## src/rtl/qq_pkg.sv

```systemverilog
// Shared types and constants for the quick-queue command sequencer.
// Opcodes, response status codes, FSM state encodings and the occupancy step helper.
package qq_pkg;

  typedef enum logic {
    OP_ENQ = 1'b0,
    OP_DEQ = 1'b1
  } op_e;

  typedef enum logic [1:0] {
    ST_OK      = 2'd0,
    ST_FULL    = 2'd1,
    ST_EMPTY   = 2'd2,
    ST_TIMEOUT = 2'd3
  } status_e;

  typedef logic [1:0] state_e;
  localparam state_e S_IDLE      = 2'd0;
  localparam state_e S_ISSUE     = 2'd1;
  localparam state_e S_WAIT_DONE = 2'd2;
  localparam state_e S_RESP      = 2'd3;

  localparam logic [31:0] EMPTY_VAL = 32'hFFFF_FFFF;
  localparam logic [31:0] ERROR_VAL = 32'h0000_0000;

  // Occupancy moves by one per completed command and sticks at 0 and 255.
  function automatic logic [7:0] occ_step(input logic [7:0] occ, input op_e op);
    if (op == OP_ENQ) return (occ == 8'hFF) ? occ : occ + 8'd1;
    return (occ == 8'h00) ? occ : occ - 8'd1;
  endfunction

endpackage

```

## src/rtl/qq_cmd_fifo.sv

```systemverilog
// Synchronous command FIFO holding {op, key} entries; no same-cycle bypass.
// full is a registered flag and stays asserted while reset is applied.
module qq_cmd_fifo
  import qq_pkg::*;
#(
  parameter int W     = 32,
  parameter int DEPTH = 4
) (
  input  logic         clk,
  input  logic         rst_n,
  input  logic         push,
  input  op_e          push_op,
  input  logic [W-1:0] push_data,
  input  logic         pop,
  output op_e          head_op,
  output logic [W-1:0] head_data,
  output logic         full,
  output logic         empty
);

  localparam int AW = (DEPTH > 1) ? $clog2(DEPTH) : 1;
  localparam logic [AW:0] DEPTH_C = (AW + 1)'(DEPTH);

  logic [W:0]    mem [DEPTH];
  logic [AW-1:0] wr_ptr;
  logic [AW-1:0] rd_ptr;
  logic [AW:0]   count;
  logic [AW:0]   count_next;
  logic          ready;
  logic          do_push;
  logic          do_pop;

  assign full      = !ready;
  assign empty     = (count == '0);
  assign do_push   = push && ready;
  assign do_pop    = pop && !empty;
  assign head_op   = op_e'(mem[rd_ptr][W]);
  assign head_data = mem[rd_ptr][W-1:0];

  // NOTE: every always_comb output gets a default first so no path can infer a latch.
  always_comb begin
    count_next = count;
    if (do_push && !do_pop)      count_next = count + 1'b1;
    else if (do_pop && !do_push) count_next = count - 1'b1;
  end

  // NOTE: sequential state uses non-blocking assignments so every register sees pre-edge values.
  always_ff @(posedge clk) begin
    if (!rst_n) begin
      wr_ptr <= '0;
      rd_ptr <= '0;
      count  <= '0;
      ready  <= 1'b0;
    end else begin
      if (do_push) wr_ptr <= wr_ptr + 1'b1;
      if (do_pop)  rd_ptr <= rd_ptr + 1'b1;
      count <= count_next;
      ready <= (count_next < DEPTH_C);
    end
  end

  // NOTE: storage is not reset; clearing the pointers and count already empties the FIFO.
  always_ff @(posedge clk) begin
    if (do_push) mem[wr_ptr] <= {push_op, push_data};
  end

endmodule

```

## src/rtl/qq_cmd_sequencer.sv

```systemverilog
// Host front end for the quick queue: buffers ENQ/DEQ commands, issues them one at a
// time with a strobe/done handshake and returns exactly one response per command.
module qq_cmd_sequencer
  import qq_pkg::*;
#(
  parameter int W           = 32,
  parameter int FIFO_DEPTH  = 4,
  parameter int TIMEOUT_CYC = 255
) (
  input  logic         clk,
  input  logic         rst_n,
  input  logic         cmd_valid_i,
  output logic         cmd_ready_o,
  input  logic         cmd_op_i,
  input  logic [W-1:0] cmd_data_i,
  output logic         rsp_valid_o,
  input  logic         rsp_ready_i,
  output logic [W-1:0] rsp_data_o,
  output logic [1:0]   rsp_status_o,
  input  logic [7:0]   array_size_i,
  output logic [W-1:0] q_data_o,
  output logic         q_write_o,
  output logic         q_read_o,
  input  logic         q_done_i,
  input  logic [W-1:0] q_data_i,
  output logic [7:0]   occupancy_o
);

  localparam logic [W-1:0] EMPTY_D = {W{1'b1}};
  localparam logic [W-1:0] ERROR_D = '0;
  localparam int TW = $clog2(TIMEOUT_CYC + 1);
  localparam logic [TW-1:0] TMO_LAST = TW'(TIMEOUT_CYC - 1);

  state_e        state;
  op_e           cur_op;
  status_e       rsp_status;
  logic [TW-1:0] tmo_cnt;
  logic          fifo_full;
  logic          fifo_empty;
  logic          push;
  logic          pop;
  op_e           head_op;
  logic [W-1:0]  head_data;

  assign cmd_ready_o  = !fifo_full;
  assign push         = cmd_valid_i && !fifo_full;
  // A response handshake frees the engine, so the next command can pop on the same edge.
  assign pop          = !fifo_empty &&
                        ((state == S_IDLE) || ((state == S_RESP) && rsp_ready_i));
  assign rsp_valid_o  = (state == S_RESP);
  assign rsp_status_o = rsp_status;
  assign q_write_o    = (state == S_ISSUE) && (cur_op == OP_ENQ);
  assign q_read_o     = (state == S_ISSUE) && (cur_op == OP_DEQ);

  qq_cmd_fifo #(
    .W     (W),
    .DEPTH (FIFO_DEPTH)
  ) u_fifo (
    .clk       (clk),
    .rst_n     (rst_n),
    .push      (push),
    .push_op   (op_e'(cmd_op_i)),
    .push_data (cmd_data_i),
    .pop       (pop),
    .head_op   (head_op),
    .head_data (head_data),
    .full      (fifo_full),
    .empty     (fifo_empty)
  );

  always_ff @(posedge clk) begin
    if (!rst_n) begin
      state       <= S_IDLE;
      cur_op      <= OP_ENQ;
      rsp_status  <= ST_OK;
      rsp_data_o  <= '0;
      q_data_o    <= '0;
      tmo_cnt     <= '0;
      occupancy_o <= 8'd0;
    end else if (pop) begin
      cur_op   <= head_op;
      q_data_o <= head_data;
      // Capacity checks use occupancy and array_size as seen at the pop edge only.
      if ((head_op == OP_ENQ) && (occupancy_o >= array_size_i)) begin
        state      <= S_RESP;
        rsp_status <= ST_FULL;
        rsp_data_o <= ERROR_D;
      end else if ((head_op == OP_DEQ) && (occupancy_o == 8'd0)) begin
        state      <= S_RESP;
        rsp_status <= ST_EMPTY;
        rsp_data_o <= EMPTY_D;
      end else begin
        state <= S_ISSUE;
      end
    end else begin
      case (state)
        S_ISSUE: begin
          state   <= S_WAIT_DONE;
          tmo_cnt <= '0;
        end
        S_WAIT_DONE: begin
          if (q_done_i) begin
            state       <= S_RESP;
            rsp_status  <= ST_OK;
            rsp_data_o  <= (cur_op == OP_DEQ) ? q_data_i : ERROR_D;
            occupancy_o <= occ_step(occupancy_o, cur_op);
          end else if (tmo_cnt == TMO_LAST) begin
            state      <= S_RESP;
            rsp_status <= ST_TIMEOUT;
            rsp_data_o <= ERROR_D;
          end else begin
            tmo_cnt <= tmo_cnt + 1'b1;
          end
        end
        S_RESP: begin
          if (rsp_ready_i) state <= S_IDLE;
        end
        default: ;
      endcase
    end
  end

endmodule
```

## config.mk

```make
export PLATFORM = asap7
export DESIGN_NAME = qq_cmd_sequencer
export DESIGN_NICKNAME = d
export VERILOG_FILES = /design/src/rtl/qq_pkg.sv /design/src/rtl/qq_cmd_fifo.sv /design/src/rtl/qq_cmd_sequencer.sv
export SDC_FILE = /design/constraint.sdc
export NUM_CORES = 1
export LEC_CHECK = 0
export BUFFER_PORTS_ARGS = -buffer_cell BUFx4_ASAP7_75t_R
export CORE_MARGIN = 2
export CORE_UTILIZATION = 40
export CORNER = WC
export CTS_BUF_LIST = BUFx8_ASAP7_75t_R BUFx16f_ASAP7_75t_R
export DETAILED_ROUTE_END_ITERATION = 7
export SKIP_CTS_REPAIR_TIMING = 1
export SYNTH_ARGS = -nofsm -noshare
export SYNTH_HDL_FRONTEND = slang
export SYNTH_HIERARCHICAL = 1
export SYNTH_MINIMUM_KEEP_SIZE = 0
export SYNTH_SLANG_ARGS = --single-unit
```

## constraint.sdc

```tcl
# times in ps, capacitances in fF
create_clock -name clk -period 510 [get_ports clk]
set_input_delay 102 -clock clk [delete_from_list [all_inputs] [get_ports clk]]
set_output_delay 102 -clock clk [all_outputs]
set_load 10 [all_outputs]
```

==> summary.md, run 1 <==
| Metric | Value |
|---|---|
| Slew Limit Fails | `0` |
| CTS clk-pin slew, worst paths | `22 ps` |
| Area Growth Syn to Fin | `12.6%` |
| Critical R2R Launch | `state[0]` |
| Non-filler cells, final | `1503` |
| Placed Cells | `1447` |
| Hold slack | `29.8 ps` |
| Count leader, synth | `DFFHQNx1` |
| F_max | `2.05 GHz` |
| Layout Nets | `1417` |
| Port bufs | `155` |
| Min-delay src | `cmd_data_i[2]` |
| Outcome | `finished, final reports clean` |
| Syn Nets | `1309` |
| Ant diodes | `0` |
| Synth top area share | `42.0%` |
| Register bit total from synthesis | `227` |
| Global-route wire length before repair | `5160 um` |
| DRT Wirelength | `3370 um` |
| Clock H-tree levels | `1` |
| Detailed Routing Iterations Pass 1 | `4` |
| Final Cycle Share | `95.6%` |
| Sequential share of the synthesized area | `42.0%` |
| Worst-path cell chain | `BUFx3 -> INVx1 -> BUFx2 -> AND3x1 -> BUFx6f` |
| Die width | `23.9 um` |
| CTS max path bufs | `3` |
| Core Region | `384 um^2` |
| Pre-CTS WS | `7.12 ps` |
| Max incr delay on CP | `86 ps` |
| Buf/Inv on CP | `4` |
| Commonest cells post-synth | `227 x DFFHQNx1, 179 x AO21x1, 170 x NOR2x1` |
| Num Clock Sinks | `227` |
| CTS buffer count | `28` |
| Root Driver | `BUFx8` |
| Min-delay worst type | `input pin to flip-flop` |
| Netlist cell types | `40` |
| Vert. Die Dim | `23.9 um` |
| Top cell type by total area after synthesis | `DFFHQNx1` |
| Delay-heaviest family, CP | `buffers and inverters` |
| Ranking of synthesized cells by area | `DFFHQNx1 42%, AO21x1 9.9%, NOR2x1 9.4%` |
| Worst setup margin | `22.3 ps` |
| Total track usage | `6.96%` |
| Worst skew pair latency | `120 ps` |
| Crit path DAT | `386 ps` |
| Post-DRT Antenna Nets | `0` |
| Synth async-reset ratio | `0%` |
| Vias per cell | `6.85` |
| Reg2Reg Setup Slack | `28 ps` |
| RR Endpoint | `q_data_o[19]` |
| Grt ovf | `0` |
| Die area | `569 um^2` |
| Drt drc | `0` |
| Final hold violation count | `0` |
| Hpwl dp | `2340 um` |
| Hold worst-path end | `u_fifo/mem[0][2]` |
| Cell row count | `72` |
| Routed vias | `10300` |
| Largest net degree at the start of global routing | `57` |
| Worst-path maximum fanout | `5` |
| Final Cell Area | `178 um^2` |
| Worst-Margin Slew | `247 ps` |
| Worst Setup Start Kind | `flip-flop` |
| Rel. slew slack | `22.8%` |
| Worst Reg-to-Reg Cells | `7` |
| Vias in the first global route | `9360` |
| Synth warn | `33` |
| Pwr dens | `7520 nW/um^2` |
| Worst Path Required | `408 ps` |
| Layout cell share with drive strength beyond 1 | `30.2%` |
| Primary FF master, synth | `DFFHQNx1` |
| Period minus WS final | `488 ps` |
| Max stage delay cell, worst path | `DFFHQNx1` |
| I/O pins | `156` |
| Mapped Cells | `1230` |
| Crit end category | `output pin` |
| CTS tree | `done` |
| Worst IR Drop VDD | `2.29 mV` |
| Mapped Area | `158 um^2` |
| Avg Inst Size Synth | `0.128 um^2` |
| Design Power | `1.34 mW` |
| WS Path Type | `flip-flop to output pin` |
| Worst Hold Depth | `2` |
| Starting DRT DRC Count | `163` |
| Number of max-cap violations | `0` |
| Initial Util | `41.1%` |
| Area post-placement | `170 um^2` |
| Setup violators final | `0` |
| Routed wire per std cell | `2.24 um` |
| Skew final | `7.97 ps` |
| Gpl congestion | `0.551` |
| P_leak | `2360 nW` |
cell usage in the layout (no fill, tap or decap), types with 9 or more instances in the layout:
cell type | netlist | layout
DFFHQNx1 | 227 | 225
OA211x2 | 75 | 75
NOR2x1 | 170 | 170
AO21x1 | 179 | 177
NAND2x1 | 76 | 76
BUFx2 | 78 | 29
AND3x1 | 22 | 22
BUFx4 | 0 | 153
OR3x1 | 41 | 41
BUFx6f | 9 | 9
AO21x2 | 27 | 29
AOI221x1 | 34 | 34
AND2x2 | 19 | 19
XOR2x2 | 9 | 9
INVx1 | 161 | 164
BUFx8 | 0 | 38
cells by family (layout without fill, tap and decap cells):
kind of cell    count (synthesis)  after routing  synth area share (%)
simple gates                  355            355                  20.2
compound gates                343            343                  23.8
buf+inv                       287            416                  12.2
flops                         227            227                  42.0
xor+xnor                       16             16                  1.64
fa+ha+maj                       2              2                 0.213
per-layer routing:
layer / vias up / track usage [%] / wire length [um]
M4: 139 / 2.86 / 346
M7: - / 0 / 0
M3: 459 / 12.9 / 1450
M5: 0 / 1.62 / 123
M1: 4246 / - / -
M2: 5454 / 16.7 / 1450
M6: 0 / 0 / 0
flip-flops by register name, summed over array words and instances, names as in the netlist, named ones only:
name           cells
u_fifo/mem       132
q_data_o          32
rsp_data_o        32
occupancy_o        8
tmo_cnt            8
u_fifo/count       3
rsp_status_o       2
state              2
u_fifo/rd_ptr      2
u_fifo/wr_ptr      2
cur_op             1
u_fifo/ready       1
report_power, final:
part	switching, mW	internal, mW
logic	0.239	0.176
registers	0.0451	0.530
clock network	0.144	0.200
total	0.428	0.905
worst max-delay path by stage:
stage / start / endpoint / slack (ps) / cells after the start
floorplan: flip-flop / rsp_data_o[0] / -44 / 12
global placement: array_size_i[5] / rsp_data_o[26] / 9 / 8
detailed placement: array_size_i[5] / rsp_data_o[26] / 7 / 8
CTS: state[0] / q_write_o / -27 / 5
global route: state[0] / q_write_o / -0.03 / 5
finish: state[0] / q_write_o / 22 / 5
through the flow:
stage / TNS (ps) / utilization (%)
2_1_floorplan: -1374 / -
5_1_grt: -0.0348 / 46.2
4_1_cts: -52.1 / 46.1
3_5_place_dp: 0 / 44.2
6_report: 0 / 46.2
3_3_place_gp: 0 / 44.2
cell type report:
class                   instances  area, um^2
repair buffers                203        20.3
clock inverters                13       0.627
multi-input cells             716        72.3
inverters                     162        7.30
flip-flops and latches        227        66.2
well taps                     144        4.20
clock buffers                  38        6.65
fillers                      2008         207
Note: power is estimated with default switching activity, not from simulation.
==> run 2: changes to the inputs <==
==> constraint.sdc (replaced) <==
# times in ps, capacitances in fF
create_clock -name clk -period 510 [get_ports clk]
set_input_delay 25.5 -clock clk [delete_from_list [all_inputs] [get_ports clk]]
set_output_delay 25.5 -clock clk [all_outputs]
set_load 10 [all_outputs]
==> summary.md, run 2 (synthesis results as in run 1) <==
| Metric | Value |
|---|---|
| Global-route wire length before repair | `5220 um` |
| Core Region | `384 um^2` |
| Vias in the first global route | `9362` |
| Rel. slew slack | `21.1%` |
| Root Driver | `BUFx8` |
| Ant diodes | `0` |
| Most used cell, CP | `OA211x2` |
| Biggest regs | `u_fifo/mem: 132 flops, q_data_o: 32 flops, rsp_data_o: 32 flops` |
| Non-filler cells, final | `1636` |
| Largest reg by FF count | `u_fifo/mem` |
| Worst-Margin Slew | `252 ps` |
| Detailed Routing Iterations Pass 1 | `4` |
| Outcome | `finished, final reports clean` |
| Hold slack | `7.22 ps` |
| Max incr delay on CP | `116 ps` |
| Filler cell count | `1974` |
| Commonest non-fill, non-tap cell in the layout | `DFFHQNx1` |
| Total track usage | `7.09%` |
| Vert. Die Dim | `23.9 um` |
| Routed wire per std cell | `2.14 um` |
| Layout cell share with drive strength beyond 1 | `36.5%` |
| Number of max-cap violations | `0` |
| DRT M2 WL | `1550 um` |
| Hpwl dp | `2350 um` |
| CTS clk-pin slew, worst paths | `23 ps` |
| CTS buffer count | `29` |
| Worst-path cell chain | `BUFx3 -> NAND2x1 -> OA211x2 -> AO21x1 -> OR3x1 -> OA211x2` |
| CTS max path bufs | `3` |
| Period minus WS final | `488 ps` |
| Area Growth Syn to Fin | `18.8%` |
| Crit end category | `flip-flop` |
| Slew Limit Fails | `0` |
| I/O pins | `156` |
| Die area | `569 um^2` |
| Num Clock Sinks | `227` |
| Post-DRT Antenna Nets | `0` |
| Setup_tns | `0 ps` |
| Drt drc | `0` |
| Cell row count | `72` |
| FF+latch area | `66.2 um^2` |
| Area post-placement | `170 um^2` |
| Final Cycle Share | `95.7%` |
| Starting DRT DRC Count | `189` |
| Worst skew pair latency | `121 ps` |
| Worst-path maximum fanout | `52` |
| Port bufs | `155` |
| M4 wire len | `295 um` |
| Pwr dens | `7260 nW/um^2` |
| Worst IR Drop VDD | `2.32 mV` |
| Routed vias | `11000` |
| Min-delay worst type | `input pin to flip-flop` |
| F_max | `2.05 GHz` |
| Grt ovf | `0` |
| Multi-input gate area | `72.3 um^2` |
| Vias per cell | `6.72` |
| RSZ-0062 raised after global routing | `false` |
| P_leak | `2490 nW` |
| Clock H-tree levels | `1` |
| Final hold violation count | `0` |
| Design Power | `1.36 mW` |
| Die width | `23.9 um` |
| Final Cell Area | `187 um^2` |
| Max FFs per register | `132` |
| Most frequent cells in the layout | `225 x DFFHQNx1, 177 x AO21x1, 170 x NOR2x1` |
| Largest net degree at the start of global routing | `67` |
| Worst Path Required | `620 ps` |
| Layout Nets | `1550` |
| CTS tree | `done` |
| Max stage delay cell, worst path | `BUFx3` |
| M3 routed WL | `1540 um` |
| Gpl congestion | `0.549` |
| Worst Setup Start Kind | `flip-flop` |
| Crit path DAT | `598 ps` |
| Skew final | `8.73 ps` |
| Setup violators final | `0` |
| WS Path Type | `flip-flop to flip-flop` |
| Placed Cells | `1448` |
| DRT Wirelength | `3500 um` |
| Initial Util | `41.1%` |
## run 2: cell types whose count changed in the layout (fill, tap and decap cells not counted), sizes merged
cell  delta
BUF    +133
## run 2: final timing paths
check	cells after the start	end	from	slack [ps]
max	6	q_data_o[5]	flip-flop	22
min	4	u_fifo/mem[0][2]	cmd_data_i[2]	7
max reg2reg	6	q_data_o[5]	flip-flop	22
min reg2reg	1	rsp_data_o[11]	rsp_data_o[11]	90
## run 2: power by group
part,internal [mW],switching [mW],total (mW)
combinational,0.184,0.243,0.429
clock,0.206,0.149,0.355
sequential,0.530,0.0456,0.576
total,0.920,0.437,1.36
## run 2: cell type report
| type | count | area share, % |
|---|---|---|
| Multi-Input combinational cell | 716 | 38.6 |
| Clock inverter | 13 | 0.381 |
| Sequential cell | 227 | 35.3 |
| Tap cell | 144 | 2.24 |
| Clock buffer | 39 | 3.64 |
| Timing Repair Buffer | 335 | 15.9 |
| Inverter | 162 | 3.90 |
## run 2: through the flow
step / utilization, % / worst slack, ps
floorplan: - / -43.9
global placement: 44.2 / 30.3
detailed placement: 44.2 / 24.2
CTS: 46.2 / 14.1
global route: 48.8 / 2.51
finish: 48.8 / 22.0
## run 2: per-layer routing
layer / track usage, % / part of all wire (%)
M7: 0 / 0
M6: 0 / 0
M5: 1.55 / 3.1
M4: 2.75 / 8.4
M3: 13.1 / 44
M2: 17.2 / 44
## run 2: worst max-delay path, delay by kind of cell, from the launching register on
family | cells | cell delay [ps]
buf+inv | 1 | 116
flops | 1 | 109
simple gates | 2 | 71
compound gates | 3 | 155
==> run 3: changes to the inputs <==
- CORE_UTILIZATION: 40 -> 50
- PLACE_DENSITY: unset -> 0.75
==> summary.md, run 3 (synthesis results as in run 1) <==
| Metric | Value |
|---|---|
| Worst Hold Depth | `5` |
| Die width | `21.8 um` |
| Initial Util | `50.9%` |
| Min-delay src | `rsp_ready_i` |
| Period minus WS final | `491 ps` |
| RSZ-0062 raised after global routing | `false` |
| Critical R2R Launch | `tmo_cnt[5]` |
| Pwr dens | `7120 nW/um^2` |
| DRT Wirelength | `3220 um` |
| Crit path DAT | `580 ps` |
| Starting DRT DRC Count | `229` |
| CTS buffer count | `27` |
| Hold worst-path end | `state[0]` |
| Vias per cell | `6.87` |
| Cell row count | `65` |
| Worst IR Drop VDD | `2.15 mV` |
| DRT M2 WL | `1310 um` |
| Grt ovf | `0` |
| Detailed Routing Iterations Pass 1 | `4` |
| Worst skew pair latency | `118 ps` |
| Outcome | `finished, final reports clean` |
| Worst-path maximum fanout | `17` |
| Non-filler cells, final | `1614` |
| Root Driver | `BUFx8` |
| Vias in the first global route | `9462` |
| Hpwl dp | `2180 um` |
| Largest net degree at the start of global routing | `67` |
| Max FFs per register | `132` |
| Worst Setup Start Kind | `flip-flop` |
| Port bufs | `155` |
| Crit end category | `flip-flop` |
| Ant diodes | `0` |
| Final Cycle Share | `96.4%` |
| Min-delay worst type | `input pin to flip-flop` |
| CTS max path bufs | `3` |
| Routed wire per std cell | `2.00 um` |
| Clock H-tree levels | `1` |
| Number of max-cap violations | `0` |
| Post-DRT Antenna Nets | `0` |
| Area post-placement | `169 um^2` |
| Final hold violation count | `0` |
| Drt drc | `0` |
| Reg2Reg Setup Slack | `19 ps` |
| Die area | `474 um^2` |
| Layout Nets | `1543` |
| Gpl congestion | `0.553` |
| Rel. slew slack | `26.5%` |
| Skew final | `8.80 ps` |
| Worst Reg-to-Reg Cells | `7` |
| Vert. Die Dim | `21.8 um` |
| M3 routed WL | `1460 um` |
| Worst-Margin Slew | `235 ps` |
| M4 wire len | `328 um` |
| RR Endpoint | `rsp_data_o[3]` |
| P_leak | `2470 nW` |
| Commonest non-fill, non-tap cell in the layout | `DFFHQNx1` |
| Placed Cells | `1433` |
| Largest reg by FF count | `u_fifo/mem` |
| Area Growth Syn to Fin | `17.8%` |
| Routed vias | `11100` |
| Global-route wire length before repair | `4910 um` |
| Biggest regs | `u_fifo/mem: 132 flops, q_data_o: 32 flops, rsp_data_o: 32 flops` |
| F_max | `2.03 GHz` |
| I/O pins | `156` |
| Final Cell Area | `186 um^2` |
| Core Region | `310 um^2` |
| Hold slack | `4.79 ps` |
| Setup violators final | `0` |
| CTS tree | `done` |
| WS Path Type | `flip-flop to flip-flop` |
| Slew Limit Fails | `0` |
| Most frequent cells in the layout | `225 x DFFHQNx1, 177 x AO21x1, 170 x NOR2x1` |
| CTS clk-pin slew, worst paths | `23 ps` |
| Worst Path Required | `598 ps` |
| Num Clock Sinks | `227` |
| Layout cell share with drive strength beyond 1 | `36.0%` |
| Total track usage | `7.68%` |
## run 3: how the worst max path moves through the flow
stage,slack (ps),cells after the start,endpoint,from
2_1_floorplan,-44,12,rsp_data_o[0],flip-flop
3_3_place_gp,5,7,q_data_o[25],flip-flop
3_5_place_dp,-2,7,q_data_o[11],flip-flop
4_1_cts,-9,7,q_data_o[22],flip-flop
5_1_grt,4,8,rsp_data_o[0],flip-flop
6_report,19,7,rsp_data_o[3],tmo_cnt[5]
## run 3: where the power goes
group	switching [mW]	internal (mW)	leakage, nW
clock network	0.143	0.176	117
registers	0.0466	0.530	678
logic	0.242	0.184	1670
## run 3: critical path, stage by stage, from the launching register on
cell and delay (ps):
DFFHQNx1 90, OR5x1 88, OR4x1 76, AO21x1 43, AND2x2 42, AO21x2 48
BUFx6f 40, AOI221x1 30
## run 3: per-layer routing
layer | up-vias | GRT usage, % | part of all wire, %
M1 | 4496 | - | -
M2 | 5895 | 18.3 | 41
M3 | 566 | 14.4 | 45
M4 | 128 | 2.92 | 10
M5 | 0 | 1.85 | 3.6
M6 | 0 | 0 | 0
M7 | - | 0 | 0
## run 3: cell type report
| class | count | area, um^2 |
|---|---|---|
| multi-input cells | 716 | 72.3 |
| inverters | 162 | 7.30 |
| flip-flops and latches | 227 | 66.2 |
| fillers | 1474 | 124 |
| repair buffers | 330 | 29.6 |
| clock inverters | 16 | 0.802 |
| clock buffers | 33 | 5.77 |
| well taps | 130 | 3.79 |
## run 3: stage by stage
step	setup slack (ps)	util, %	setup TNS (ps)	power (mW)
after floorplan	-43.9	-	-1374	0.930
after global placement	4.66	54.7	0	0.999
after detailed placement	-1.68	54.7	-3.36	1.00
after CTS	-8.56	56.8	-94.9	1.31
after global routing	3.88	60.0	0	1.36
final	18.6	60.0	0	1.32
